[config.mk]
export PLATFORM = asap7
export DESIGN_NAME = spi_write_arbiter
export DESIGN_NICKNAME = d
export VERILOG_FILES = /design/src/rtl/spi_write_arbiter.sv
export SDC_FILE = /design/constraint.sdc
export NUM_CORES = 1
export LEC_CHECK = 0
export ABC_AREA = 1
export CORE_ASPECT_RATIO = 1.2
export CORE_MARGIN = 2
export CORE_UTILIZATION = 45
export CORNER = BC
export DETAILED_ROUTE_END_ITERATION = 8
export DONT_BUFFER_PORTS = 1
export HOLD_SLACK_MARGIN = 15.0
export SYNTH_ARGS = -nofsm -noshare
export SYNTH_HDL_FRONTEND = slang
export SYNTH_SLANG_ARGS = --single-unit
[constraint.sdc]
# times in ps, capacitances in fF
create_clock -name clk -period 314 [get_ports clk]
set_input_delay 78.5 -clock clk [delete_from_list [all_inputs] [get_ports clk]]
set_output_delay 78.5 -clock clk [all_outputs]
set_load 2 [all_outputs]
[src/rtl/spi_write_arbiter.sv]
// Round-robin arbiter sharing one single-shot SPI write engine among N_REQ requesters.
// One transaction in flight at a time. Hung transactions are ended by a WAIT-state timeout.
module spi_write_arbiter #(
  parameter int N_REQ          = 4,
  parameter int REG_WIDTH      = 8,
  parameter int DATA_W         = 8,
  parameter int TIMEOUT_CYCLES = 1024
) (
  input  logic                       clk,
  input  logic                       rstn,
  input  logic [N_REQ-1:0]           req_valid,
  input  logic [N_REQ*REG_WIDTH-1:0] req_addr,
  input  logic [N_REQ*DATA_W-1:0]    req_data,
  output logic [N_REQ-1:0]           req_ready,
  output logic [N_REQ-1:0]           rsp_valid,
  output logic [DATA_W-1:0]          rsp_data,
  output logic                       rsp_err,
  output logic                       eng_new_command,
  output logic                       eng_is_write,
  output logic [REG_WIDTH-1:0]       eng_register_addr,
  output logic [DATA_W-1:0]          eng_write_data,
  input  logic [DATA_W-1:0]          eng_data_read,
  input  logic                       eng_transaction_complete,
  output logic                       busy,
  output logic [7:0]                 timeout_count
);

  localparam int IW = (N_REQ > 1) ? $clog2(N_REQ) : 1;
  localparam int TW = $clog2(TIMEOUT_CYCLES) + 1;
  localparam logic [TW-1:0] TMAX = TW'(TIMEOUT_CYCLES - 1);

  typedef enum logic [1:0] {IDLE, ISSUE, WAIT, RESP} state_t;

  state_t               state_q, state_d;
  logic [IW-1:0]        last_q, last_d;
  logic [IW-1:0]        grant_q, grant_d;
  logic [REG_WIDTH-1:0] addr_q, addr_d;
  logic [DATA_W-1:0]    data_q, data_d;
  logic [TW-1:0]        timer_q, timer_d;
  logic [DATA_W-1:0]    rsp_data_q, rsp_data_d;
  logic                 rsp_err_q, rsp_err_d;
  logic [7:0]           tcnt_q, tcnt_d;
  logic                 is_write_q, is_write_d;

  // Rotating-priority search starting just after the last granted requester
  logic          arb_hit;
  logic [IW-1:0] arb_idx;
  int            cand;
  always_comb begin
    arb_hit = 1'b0;
    arb_idx = '0;
    cand    = 0;
    for (int k = 0; k < N_REQ; k++) begin
      cand = int'(last_q) + 1 + k;
      if (cand >= N_REQ) cand = cand - N_REQ;
      if (!arb_hit && req_valid[IW'(cand)]) begin
        arb_hit = 1'b1;
        arb_idx = IW'(cand);
      end
    end
  end

  assign req_ready = (state_q == IDLE && arb_hit) ? (N_REQ'(1) << arb_idx) : '0;

  always_comb begin
    state_d    = state_q;
    last_d     = last_q;
    grant_d    = grant_q;
    addr_d     = addr_q;
    data_d     = data_q;
    timer_d    = timer_q;
    rsp_data_d = rsp_data_q;
    rsp_err_d  = rsp_err_q;
    tcnt_d     = tcnt_q;
    is_write_d = is_write_q;
    case (state_q)
      IDLE: begin
        if (arb_hit) begin
          grant_d    = arb_idx;
          addr_d     = req_addr[int'(arb_idx)*REG_WIDTH +: REG_WIDTH];
          data_d     = req_data[int'(arb_idx)*DATA_W +: DATA_W];
          is_write_d = 1'b1;
          state_d    = ISSUE;
        end
      end
      ISSUE: begin
        timer_d = '0;
        state_d = WAIT;
      end
      WAIT: begin
        timer_d = timer_q + TW'(1);
        // A completion landing on the timeout cycle still counts as success
        if (eng_transaction_complete) begin
          rsp_data_d = eng_data_read;
          rsp_err_d  = 1'b0;
          state_d    = RESP;
        end else if (timer_q == TMAX) begin
          rsp_data_d = '0;
          rsp_err_d  = 1'b1;
          if (tcnt_q != 8'hFF) tcnt_d = tcnt_q + 8'd1;
          state_d    = RESP;
        end
      end
      RESP: begin
        last_d     = grant_q;
        rsp_data_d = '0;
        rsp_err_d  = 1'b0;
        is_write_d = 1'b0;
        state_d    = IDLE;
      end
      default: state_d = IDLE;
    endcase
  end

  always_ff @(posedge clk or negedge rstn) begin
    if (!rstn) begin
      state_q    <= IDLE;
      last_q     <= IW'(N_REQ - 1);
      grant_q    <= '0;
      addr_q     <= '0;
      data_q     <= '0;
      timer_q    <= '0;
      rsp_data_q <= '0;
      rsp_err_q  <= 1'b0;
      tcnt_q     <= '0;
      is_write_q <= 1'b0;
    end else begin
      state_q    <= state_d;
      last_q     <= last_d;
      grant_q    <= grant_d;
      addr_q     <= addr_d;
      data_q     <= data_d;
      timer_q    <= timer_d;
      rsp_data_q <= rsp_data_d;
      rsp_err_q  <= rsp_err_d;
      tcnt_q     <= tcnt_d;
      is_write_q <= is_write_d;
    end
  end

  assign eng_new_command   = (state_q == ISSUE);
  assign eng_is_write      = is_write_q;
  assign eng_register_addr = addr_q;
  assign eng_write_data    = data_q;
  assign rsp_valid         = (state_q == RESP) ? (N_REQ'(1) << grant_q) : '0;
  assign rsp_data          = rsp_data_q;
  assign rsp_err           = rsp_err_q;
  assign busy              = (state_q != IDLE);
  assign timeout_count     = tcnt_q;

endmodule

Word level (Yosys, flattened, before mapping)
Cells that the tools add are included.
{ "classes": {"bitwise_logic": 1, "n_div": 0, "mul": 0, "eq_ne": 7, "n_mux": 39, "n_shift": 4, "order_cmp": 8, "reduce_logical": 17, "n_addsub": 10} }
{ "op_table": {"columns": ["cell", "count"], "rows": [
  ["$shiftx A32 B6 Y8", 2],
  ["$mux W2", 11],
  ["$pmux W11 S2", 1],
  ["$lt A2 B4 Y1 const B", 4],
  ["$mux W8", 2],
  ["$pmux W8 S2", 1],
  ["$mux W1", 15],
  ["$ge A4 B3 Y1 const B", 3],
  ["$add A11 B1 Y11 const B", 1],
  ["$eq A11 B10 Y1 const B", 1],
  ["$add A3 B2 Y4 const B", 2],
  ["$add A8 B1 Y8 const B", 1],
  ["$bmux W1 S2", 4],
  ["$mux W4", 2],
  ["$ne A8 B8 Y1 const B", 1],
  ["$pmux W2 S4", 1],
  ["$reduce_and A2 Y1", 4],
  ["$reduce_bool A2 Y1", 4],
  ["$shl A1 B2 Y4 const A", 2],
  ["$sub A2 B1 Y2 const B", 4],
  ["$add A3 B1 Y4 const B", 1],
  ["$eq A2 B2 Y1 const B", 2],
  ["$logic_and A1 B1 Y1", 4],
  ["$pmux W1 S2", 2],
  ["other kinds (9)", 11]
]} }
{ "totals": {"latchBits": 0, "memories": 0, "rom_bits": 0, "output_inout_bits": 44, "reg_bits": 51, "word_cells": 96, "inputBits": 79, "mem_bits_rw": 0} }

Longest topological paths before layout
Gate-level depths: netlist of the first run.
{ "logic_depth": {"ltp_word": 18, "depth_mapped": 13, "mapped_depth_nobuf": 13} }

Worst setup path before layout of the first run
Ideal clock, no wire load.
{ "synth_path": {"kind": "input port to output port", "from": "input req_valid[2]", "to": "output req_ready[1]", "required_ps": 235.5, "cell_stages": 10, "setup_slack_ps": -23.1, "t_arrival_ps": 258.6, "path_buffers": 1, "cell_sequence": "INVx1 NAND2x1 NAND2x1 NOR2x1 NOR2x1 NAND2x1 NOR2x2 AOI21x1 BUFx2 AND3x1"} }
{ "synth_between": {"elab_chain_cells": 15, "word_cells_on_any_way": 29} }
{ "synth_lines": {"columns": ["item", "line_no", "text"], "rows": [
  ["start, declared", "11", "input logic [N_REQ-1:0] req_valid,"],
  ["$bmux W1 S2", "56", "if (!arb_hit && req_valid[IW'(cand)]) begin"],
  ["$mux W1 (not written as such) (2 in series)", "56", null],
  ["$mux W1", "56", null],
  ["$logic_not A1 Y1", "56", null],
  ["$logic_and A1 B1 Y1", "56", null],
  ["$mux W1", "56", null],
  ["$logic_not A1 Y1", "56", null],
  ["$logic_and A1 B1 Y1", "56", null],
  ["$mux W1", "56", null],
  ["$logic_not A1 Y1", "56", null],
  ["$logic_and A1 B1 Y1", "56", null],
  ["$mux W2 / $mux W1 (equally long branches)", "56", null],
  ["$shl A1 B2 Y4 / $logic_and A1 B1 Y1 (equally long branches)", "63", "assign req_ready = (state_q == IDLE && arb_hit) ? (N_REQ'(1) << arb_idx) : '0;"],
  ["$mux W4 (*)", "63", null],
  ["end, declared", "14", "output logic [N_REQ-1:0] req_ready,"]
]} }
Every way passes the cells marked *; elsewhere a longest branch is shown, timed or not. The select of a mux whose other input is x is not followed.

Final worst setup path of the first run
{ "layout_path": {"from": "register last_q[0]", "to": "output req_ready[3]"} }
{ "layout_between": {"elab_chain_cells": 18, "word_cells_on_any_way": 45} }
{ "layout_lines": {"columns": ["item", "line_no", "text"], "rows": [
  ["start, declared", "35", "logic [IW-1:0] last_q, last_d;"],
  ["start signal, assigned", "118", "last_q <= IW'(N_REQ - 1);"],
  ["start signal, assigned", "129", "last_q <= last_d;"],
  ["$add A2 B1 Y3 (*)", "54", "cand = int'(last_q) + 1 + k;"],
  ["parallel branches: the longest is 16 deep, another holds $add A3 B1 Y4", null, null],
  ["$mux W4 (*)", "63", null]
]} }
Mark *: on every way between the ends. The select of a mux whose other input is x is not followed.

==> results of run 1 <==
-- worst paths after layout --
path | from | to | slack [ps] | depth (start not counted)
max | last_q[0] | req_ready[3] | -35 | 11
min in group clk | rsp_data[2] | rsp_data[2] | 38 | 1
min reg2reg | rsp_data[2] | rsp_data[2] | 38 | 1
max in group asynchronous | rstn | eng_register_addr[2] | 267 | 1
max reg2reg | last_q[0] | eng_write_data[2] | 18 | 16
min | rstn | rsp_data[1] | 16 | 0
-- cells by family after synthesis --
kind of cell	share of synthesized area, %
buffers and inverters	12.6
other	0.0762
xor gates and xnor gates	2.80
and+or+nand+nor	29.8
DFF	33.7
AOI/OAI and AO/OA	21.0
-- stage by stage --
step | power (uW) | utilization (%) | instances | cell area [um2]
2_1_floorplan | 1660 | - | 543 | 60.5
3_3_place_gp | 1770 | 50.7 | 628 | 62.8
3_5_place_dp | 1780 | 50.7 | 628 | 62.8
4_1_cts | 1990 | 52.5 | 649 | 65.1
5_1_grt | 2110 | 53.2 | 657 | 66.0
6_report | 2020 | 53.2 | 657 | 66.0
-- cells in the mapped netlist (4+ instances only) --
cell / instances / area (um2)
OAI21x1: 39 / 4.55
OR4x1: 8 / 0.816
AOI21x1: 46 / 5.37
AO21x1: 13 / 1.14
NOR3x1: 8 / 1.28
XOR2x2: 8 / 1.28
AND2x2: 28 / 2.45
NAND3x1: 9 / 1.44
INVx1: 127 / 5.55
AND3x1: 19 / 1.66
OA21x2: 4 / 0.408
NAND2x1: 69 / 6.04
BUFx2: 16 / 1.17
NOR2x1: 32 / 2.80
DFFASRHQNx1: 51 / 19.3
-- registers in the layout, summed over array words and instances (netlist names) --
signal             flops
rsp_data               8
eng_is_write           1
last_q                 2
rsp_err                1
eng_write_data         8
state_q                2
grant_q                2
timeout_count          8
timer_q               11
eng_register_addr      8
-- per-layer routing --
metal,up-vias,GRT usage [%],routed length (um)
M7,-,0,0
M2,2093,12.1,421
M4,60,4.76,179
M5,0,2.28,70
M6,0,0,0
M3,220,12.1,546
M1,1588,-,-
-- power breakdown --
group	internal [uW]	switching [uW]
clock	71.0	73.7
combinational	541	936
sequential	331	62.5
-- worst register-to-register path: stages (launching register included) --
cell and delay (ps):
DFFASRHQNx1 44, BUFx6f 20, BUFx6f 18, AND2x4 14
OAI21x1 11, NAND2x1 11, BUFx3 15, BUFx3 12
NOR2x1 11, NOR2x2 10, AOI21x1 23, BUFx3 22
BUFx3 26, NAND2x1 18, NAND2x1 12, AOI21x1 9
NAND2x1 9
-- area by class of cell --
cell class / instances / area, um2 / area share [%]
Tap cell: 90 / 2.62 / 3.98
Sequential cell: 51 / 19.3 / 29.3
Multi-Input combinational cell: 293 / 31.5 / 47.8
Tie cell: 51 / 2.23 / 3.38
Clock buffer: 8 / 0.933 / 1.41
Timing Repair Buffer: 35 / 3.40 / 5.15
Inverter: 129 / 5.95 / 9.01
-- cells in the final DEF, fill, tap and decap left out, types with 9 or more instances in the layout --
cell,netlist,layout
TIEHIx1,1,51
AO21x1,13,13
INVx1,127,121
NOR2x1,32,31
AND2x2,28,26
OAI21x1,39,39
AOI21x1,46,46
NAND3x1,9,9
NAND2x1,69,63
DFFASRHQNx1,51,51
BUFx3,1,30
AND3x1,19,16
-- what timing repair did --
item / in CTS / in global routing
gates resized for setup: 4 / 4
hold buffers: 1 / 0
setup buffers: 12 / 8
endpoints found under the setup margin: 4 / 4
pin swaps: 6 / 12
hold endpoints to repair: 7 / 0
==> summary.txt, run 1 <==
Timing
  • Final hold violations: 0
  • Final Cycle Share: 111%
  • # setup viols final: 4
  • Setup total negative slack: -121 ps
  • Final Max Slew Viols: 0
  • Worst slew pin tran: 77.6 ps
  • Relative slew slack: 75.8%
  • WHS: 16.2 ps
  • Fin worst setup slack: -34.6 ps
  • Skew final: between 2 and 2.5 ps
  • Fin crit period: 349 ps
  • Max Clk Rate: roughly 2.9 GHz
  • RSZ-0062 raised after global routing: true

Setup path
  • Worst Setup End Kind: output port
  • Worst Path Required: 236 ps
  • Crit start category: flip-flop
  • Critical setup path kind: flip-flop to output port
  • Critical path's slowest cell: DFFASRHQNx1
  • Max FO, Critical Path: 8
  • Data arrival time of the worst path: roughly 270 ps
  • Max incr delay on CP: 44 ps
  • CP dominant cell by count: NAND2x1
  • CP cell instances: BUFx6f -> XNOR2x2 -> OAI21x1 -> NAND2x1 -> NOR2x1 -> NAND3x1 -> NAND2x1 -> NAND2x1 -> BUFx3 -> NOR2x2 -> AND2x4
  • Crit path max-delay family: simple AND/OR/NAND/NOR gates
  • CP bufs+invs: 2

Synthesis
  • Synthesized cell area: 57.4 um2
  • Post-synth top flop: DFFASRHQNx1
  • Ys Warns: 1
  • Mean Syn Cell Area: 0.116 um2
  • Seq/Total Area, Yosys: around a third
  • Yosys reg bits: 51
  • Yosys cell types: 26
  • Mapped Cells: 493
  • Post-synth ARST share: 100%

Global routing
  • GRT Resource Usage Total: 6.34%
  • Largest net degree at the start of global routing: 46
  • First-pass GRT wire length: 1960 um
  • Vias in the first global route: 3890
  • GRT overflow: 0

Floorplan
  • Width of the chip: around 14 um
  • I/O Pins: 123
  • Die Footprint: 234 um2
  • Starting Density: between 40% and 50%
  • Chip Height: ~16 um
  • Cell Rows: 45
  • Area of the core: 124 um2

Final layout
  • Area Overhead vs Synth: 15.0%
  • Fillcell total: 683
  • Ant. Diodes: 0
  • Share of layout cells above drive strength 1: 19.0%
  • Fin nets: 645

Power and ir drop
  • PD cells: 30500 nW/um2
  • Peak supply drop: approximately 0.0085 V
  • Leak Pwr: between 0.03 and 0.04 uW

Clock network
  • Clock Pin Slew Worst Setup and Hold Paths: 20 ps
  • CTS Buf Count: 5
  • Worst-Skew Late Latency: 43 ps
  • H-tree levels: 2
  • CTS tree: built
  • Clk buf depth: 2
  • # clock sinks: 51
  • Root buf cell: BUFx4

Placed design
  • Post-place setup slack: -0.858 ps
  • HPWL after DPL: about 1000 um
  • Placer congestion estimate: 0.542
  • IO Port Bufs: 0

Route
  • Vias: between 3000 and 4000
  • Drt drc: 0
  • Routed WL per cell: 1.85 um
  • Antenna-violating nets left: 0
  • Router iterations before antenna repair: 3
  • Via density per instance: 6.03
  • Iteration-0 DRC Markers: roughly 50
  • Final wirelength: 1220 um

Run status
  • Status: finished with violations
  • Violated checks: setup timing

Worst hold path
  • Hold Path Class: primary input to asynchronous set/reset pin

Run
  • Max-Cap Viols: 0
Note: power is estimated with default switching activity, not from simulation.
==> run 2: changes to the inputs <==
Clock period 314 ps to 380 ps, I/O delays scaled along.
==> run 2 against run 1 <==
  * The flow now finishes without violations
  * Register-to-register slack gained 73 ps
  * Sequential cell count is the same
  * Via count shrank 0.86%
  * Global-route usage is essentially flat
==> summary.txt, run 2 (synthesis gave the netlist of run 1 again) <==
Run status
  • Status: complete, no violations

Setup path
  • Data arrival time of the worst path: 272 ps (+2 ps)
  • Crit start category: flip-flop
  • Worst Setup End Kind: output port
  • Critical setup path kind: flip-flop to output port
  • Max FO, Critical Path: 14 (+6)
  • Worst Path Required: 285 ps (+49 ps)
  • Worst reg-to-reg setup slack: 91 ps (+73 ps)

Global routing
  • GRT overflow: 0 (unchanged)
  • First-pass GRT wire length: 1940 um (-0.82%)
  • GRT Resource Usage Total: 6.30% (-0.045 points)
  • Vias in the first global route: 3849 (-1.1%)
  • Largest net degree at the start of global routing: 52 (+13%)

Clock network
  • Root buf cell: BUFx4
  • CTS Buf Count: 5 (unchanged)
  • CTS tree: built
  • H-tree levels: 2 (unchanged)
  • Worst-Skew Late Latency: 44 ps (about the same)
  • Clock Pin Slew Worst Setup and Hold Paths: 20 ps (about the same)
  • # clock sinks: 51 (unchanged)
  • Clk buf depth: 2 (unchanged)
  • Hold_buf cts: 0 (-1)

Final layout
  • Reg area: 19.3 um2 (unchanged)
  • Max reg flops: 11 (unchanged)
  • Area Overhead vs Synth: 9.35%
  • Multi-input gate area: 30.8 um2 (-2.3%)
  • Most frequent cells in the layout: 125 x INVx1, 68 x NAND2x1, 51 x DFFASRHQNx1, 51 x TIEHIx1, 46 x AOI21x1
  • Share of layout cells above drive strength 1: 13.2% (-5.8 points)
  • Fillcell total: 711 (+4.1%)
  • Fin nets: 622 (-3.6%)
  • Core Util, Final: 50.6% (-2.6 points)
  • Biggest register: timer_q
  • Ant. Diodes: 0 (unchanged)
  • Most common cell after layout, fill and taps aside: INVx1
  • Cell area after layout: 62.7 um2 (-4.9%)

Floorplan
  • Width of the chip: 14.3 um (unchanged)
  • I/O Pins: 123 (unchanged)
  • Die Footprint: 234 um2 (unchanged)
  • Area of the core: 124 um2 (unchanged)
  • Cell Rows: 45 (unchanged)
  • Chip Height: 16.4 um (unchanged)
  • Starting Density: 46.3% (unchanged)

Timing
  • Final Cycle Share: 96.7%
  • Worst slew pin tran: 104 ps (+26.0 ps)
  • Skew final: 3.19 ps (+0.934 ps)
  • Max Clk Rate: 2.72 GHz
  • # setup viols final: 0 (-4)
  • Setup total negative slack: 0 ps (+121 ps)
  • Final Max Slew Viols: 0 (unchanged)
  • Fin crit period: 367 ps
  • Fin worst setup slack: 12.5 ps (+47.2 ps)
  • Final hold violations: 0 (unchanged)
  • Relative slew slack: 67.6% (-8.1 points)

Route
  • Drt drc: 0 (unchanged)
  • Via density per instance: 6.19 (+2.7%)
  • Router iterations before antenna repair: 4 (+1)
  • Routed WL per cell: 1.93 um (+4.0%)
  • Final wirelength: 1220 um (+0.33%)
  • Iteration-0 DRC Markers: 47 (-7.8%)
  • Antenna-violating nets left: 0 (unchanged)
  • Vias: 3927 (-0.86%)

Power and ir drop
  • Peak supply drop: 0.00817 V (-3.9%)
  • Leak Pwr: 0.0305 uW (-9.6%)
  • PD cells: 24800 nW/um2 (-19%)
  • Total power: 1560 uW (-23%)

Run
  • Max-Cap Viols: 0 (unchanged)

Placed design
  • Post-place setup slack: 22.1 ps (+23.0 ps)
  • Placer congestion estimate: 0.546 (+0.85%)
  • IO Port Bufs: 0 (unchanged)
  • HPWL after DPL: 997 um (+0.48%)
  • Placement Cell Area: 61.6 um2 (-1.9%)

Worst hold path
  • Hold Path Class: primary input to asynchronous set/reset pin
run 2: changes by cell type in the layout (fill, tap and decap cells not counted), sizes merged:
cell	before	now
BUF	43	20
run 2: power breakdown:
part           total, uW  switching (uW)  internal, uW
Clock                119            62.8          56.2
Combinational       1110             745           366
Sequential           326            52.1           273
run 2: what timing repair did:
action	4_1_cts	5_1_grt
endpoints found under the setup margin	4	4
resized for setup	3	4
pin swaps	0	3
hold endpoints to repair	0	0
setup buffers	0	1
run 2: final cells by class:
class                      count  share of cell area (%)
clock buffer                   8                    1.42
inverter                     129                    9.16
multi-input combinational    293                    49.1
sequential                    51                    30.8
tap                           90                    4.18
tie                           51                    3.56
timing repair buffer          12                    1.77
run 2: final timing paths:
path | from | to | depth (start not counted)
worst max-delay path | last_q[0] | req_ready[0] | 12
worst min-delay path | rstn | rsp_data[4] | 0
worst max register to register | last_q[0] | eng_register_addr[4] | 12
worst min register to register | rsp_data[0] | rsp_data[0] | 1
max in group asynchronous | rstn | last_q[0] | 0
min in group clk | rsp_data[0] | rsp_data[0] | 1
run 2: per-layer routing:
metal | share of wire, % | global-route usage [%] | vias to the layer above | wire (um)
M1 | - | - | 1542 | -
M2 | 35 | 12.2 | 2104 | 433
M3 | 45 | 12.2 | 228 | 553
M4 | 15 | 4.70 | 53 | 180
M5 | 4.4 | 1.74 | 0 | 54
M6 | 0 | 0 | 0 | 0
M7 | 0 | 0 | - | 0
run 2: worst max-delay path, cell delays in order (launching register included):
cell and delay, ps:
DFFASRHQNx1 45, BUFx6f 21, INVx3 13, NAND2x1 11, AOI21x1 16, INVx1 10, NAND2x1 13, NOR2x1 17
NAND3x1 17, NAND2x1 14, NAND2x2 19, INVx2 11, AND3x1 17
run 2: stage by stage:
stage / hold slack, ps / cells
2_1_floorplan: 36.9 / 543
3_3_place_gp: 37.9 / 625
3_5_place_dp: 38.0 / 625
4_1_cts: 30.7 / 633
5_1_grt: 28.6 / 634
6_report: 30.6 / 634
==> run 3: changes to the inputs <==
Settings changed: MAX_ROUTING_LAYER set to M5.
==> run 3 against run 2 <==
  * Worst hold slack better by 0.82 ps
  * Cell count up 0.32%
  * Combinational power about the same
  * Sequential cell count unchanged
  * Maximum frequency down 0.44%
  * Clock power about the same
  * Clock skew down 0.60 ps
  * Sequential power about the same
  * Largest power group unchanged
  * Routed wire length down 1.1%
  * Global-route usage up 1.9 points
  * Critical endpoint unchanged
  * First-iteration DRC count up 38%
==> summary.txt, run 3 (synthesis gave the netlist of run 1 again) <==
Power and ir drop
  • PD cells: 24800 nW/um2 (+0.12%)
  • Comb pwr share: 71.5% (about the same)
  • Seq pwr share: 20.8% (about the same)
  • Leak Pwr: 0.0307 uW (+0.65%)
  • Internal: 703 uW (+1.1%)
  • Peak supply drop: 0.00754 V (-7.7%)
  • Clock share of power: 7.6% (about the same)
  • Switch share: 55.0% (-0.31 points)
  • Switching power: 859 uW (-0.15%)

Clock network
  • H-tree levels: 2 (unchanged)
  • Hold_buf cts: 0 (unchanged)
  • # clock sinks: 51 (unchanged)
  • Clk buf depth: 2 (unchanged)
  • CTS tree: built
  • Worst-Skew Late Latency: 43 ps (about the same)
  • Clock Pin Slew Worst Setup and Hold Paths: 21 ps (about the same)
  • CTS Buf Count: 5 (unchanged)
  • Root buf cell: BUFx4

Final layout
  • Cell area after layout: 62.9 um2 (+0.30%)
  • Most frequent cells in the layout: 125 x INVx1, 68 x NAND2x1, 51 x DFFASRHQNx1, 51 x TIEHIx1, 46 x AOI21x1
  • Fillcell total: 684 (-3.8%)
  • Area Overhead vs Synth: 9.68%
  • Core Util, Final: 50.7% (+0.15 points)
  • Max reg flops: 11 (unchanged)
  • Share of layout cells above drive strength 1: 13.7% (+0.50 points)
  • Multi-input gate area: 30.8 um2 (about the same)
  • Final Non-Filler Cells: 636 (+0.32%)
  • Reg area: 19.3 um2 (unchanged)
  • Ant. Diodes: 0 (unchanged)
  • Fin nets: 624 (+0.32%)
  • Biggest register: timer_q
  • Most common cell after layout, fill and taps aside: INVx1

Route
  • Routed WL per cell: 1.90 um (-1.4%)
  • Antenna-violating nets left: 0 (unchanged)
  • Via density per instance: 6.14 (-0.87%)
  • Vias: 3905 (-0.56%)
  • Router iterations before antenna repair: 3 (-1)
  • Final wirelength: 1210 um (-1.1%)
  • Drt drc: 0 (unchanged)
  • Iteration-0 DRC Markers: 65 (+38%)

Placed design
  • HPWL after DPL: 996 um (about the same)
  • IO Port Bufs: 0 (unchanged)
  • Placed insts: 625 (unchanged)
  • Placer congestion estimate: 0.611 (+12%)
  • Placement Cell Area: 61.6 um2 (unchanged)

Timing
  • Setup total negative slack: 0 ps (unchanged)
  • # setup viols final: 0 (unchanged)
  • Max Clk Rate: 2.71 GHz (-0.44%)
  • Fin crit period: 369 ps (+1.63 ps)
  • Worst slew pin tran: 104 ps (+0.652 ps)
  • Skew final: 2.59 ps (-0.597 ps)
  • WHS: 31.5 ps (+0.820 ps)
  • Final Cycle Share: 97.1% (+0.43 points)
  • RSZ-0062 raised after global routing: false
  • Relative slew slack: 67.4% (-0.20 points)
  • Final hold violations: 0 (unchanged)
  • Final Max Slew Viols: 0 (unchanged)

Setup path
  • Max FO, Critical Path: 14 (unchanged)
  • Critical path's slowest cell: DFFASRHQNx1
  • Worst setup path endpoint: req_ready[0]
  • Critical setup path kind: flip-flop to output port
  • Worst r2r dst: eng_register_addr[7]
  • Worst Setup End Kind: output port
  • Data arrival time of the worst path: 274 ps (+2 ps)
  • CP startpoint: last_q[0]
  • Worst reg-to-reg setup slack: 92 ps (about the same)
  • R2r startpoint: last_q[0]
  • FF-to-FF path depth: 14 (+2)
  • CP cell instances: BUFx6f -> INVx3 -> NAND2x1 -> AOI21x1 -> INVx1 -> NAND2x1 -> NOR2x1 -> NAND3x1 -> NAND2x1 -> NAND2x2 -> INVx2 -> AND3x1
  • Max incr delay on CP: 45 ps (about the same)
  • CP dominant cell by count: NAND2x1
  • Crit start category: flip-flop
  • Worst Path Required: 285 ps (about the same)

Global routing
  • GRT Resource Usage Total: 8.24% (+1.9 points)
  • M3 GRT Util: 12.1% (-0.12 points)
  • Largest net degree at the start of global routing: 52 (unchanged)
  • GR Layer Usage M4: 4.63% (-0.066 points)
  • GR Util M2: 12.2% (-0.071 points)
  • Vias in the first global route: 3864 (+0.39%)
  • Most Crowded Layer GR: M2
  • GRT overflow: 0 (unchanged)
  • First-pass GRT wire length: 1930 um (-0.62%)

Floorplan
  • Area of the core: 124 um2 (unchanged)
  • I/O Pins: 123 (unchanged)
  • Starting Density: 46.3% (unchanged)
  • Width of the chip: 14.3 um (unchanged)
  • Die Footprint: 234 um2 (unchanged)
  • Chip Height: 16.4 um (unchanged)
  • Cell Rows: 45 (unchanged)

Run
  • Max-Cap Viols: 0 (unchanged)

Worst hold path
  • Hold Path Class: primary input to asynchronous set/reset pin

Run status
  • Status: complete, no violations
run 3: changes by cell type in the layout (fill, tap and decap cells not counted), sizes merged:
cell,before,now
BUF,20,22
run 3: timing repair:
item	CTS	global route
resized for setup	3	5
endpoints found under the setup margin	4	4
pin swaps	1	4
setup buffers	1	2
run 3: worst min-delay path by stage:
stage | start | endpoint | slack (ps) | cells after the start
2_1_floorplan | rsp_data[0] | rsp_data[0] | 37 | 1
3_3_place_gp | rsp_data[2] | rsp_data[2] | 38 | 1
3_5_place_dp | rsp_data[3] | rsp_data[3] | 38 | 1
4_1_cts | rstn | rsp_data[4] | 31 | 0
5_1_grt | rstn | rsp_data[1] | 29 | 0
6_report | rstn | rsp_data[4] | 31 | 0
run 3: per-stage QoR:
step | worst slack [ps] | power [uW]
after floorplan | 9.94 | 1340
after global placement | 24.8 | 1430
after detailed placement | 22.7 | 1440
after CTS | 1.23 | 1570
after global routing | 1.40 | 1640
final | 10.9 | 1560
run 3: power groups by stage:
stage	combinational (uW)	clock, uW	sequential (uW)
2_1_floorplan	1020	0	320
3_3_place_gp	1100	0	330
3_5_place_dp	1110	0	332
4_1_cts	1120	122	326
5_1_grt	1180	127	331
6_report	1120	119	326
run 3: critical path: cells and delay by family, from the launching register on:
family                 cells  cell delay [ps]
AOI/OAI and AO/OA          1               16
buffers and inverters      4               54
DFF                        1               45
and+or+nand+nor            7              108
run 3: metal layers:
layer  wire length, um  vias to the layer above
M7                   0                        -
M6                   0                        0
M5                  67                        0
M4                 173                       57
M3                 547                      206
M2                 421                     2096
M1                   -                     1546
run 3: cell type report:
cell class	instances	share of cell area [%]
Tap cell	90	4.17
Multi-Input combinational cell	293	49.0
Tie cell	51	3.54
Clock buffer	8	1.41
Timing Repair Buffer	14	2.04
Sequential cell	51	30.7
Inverter	129	9.13
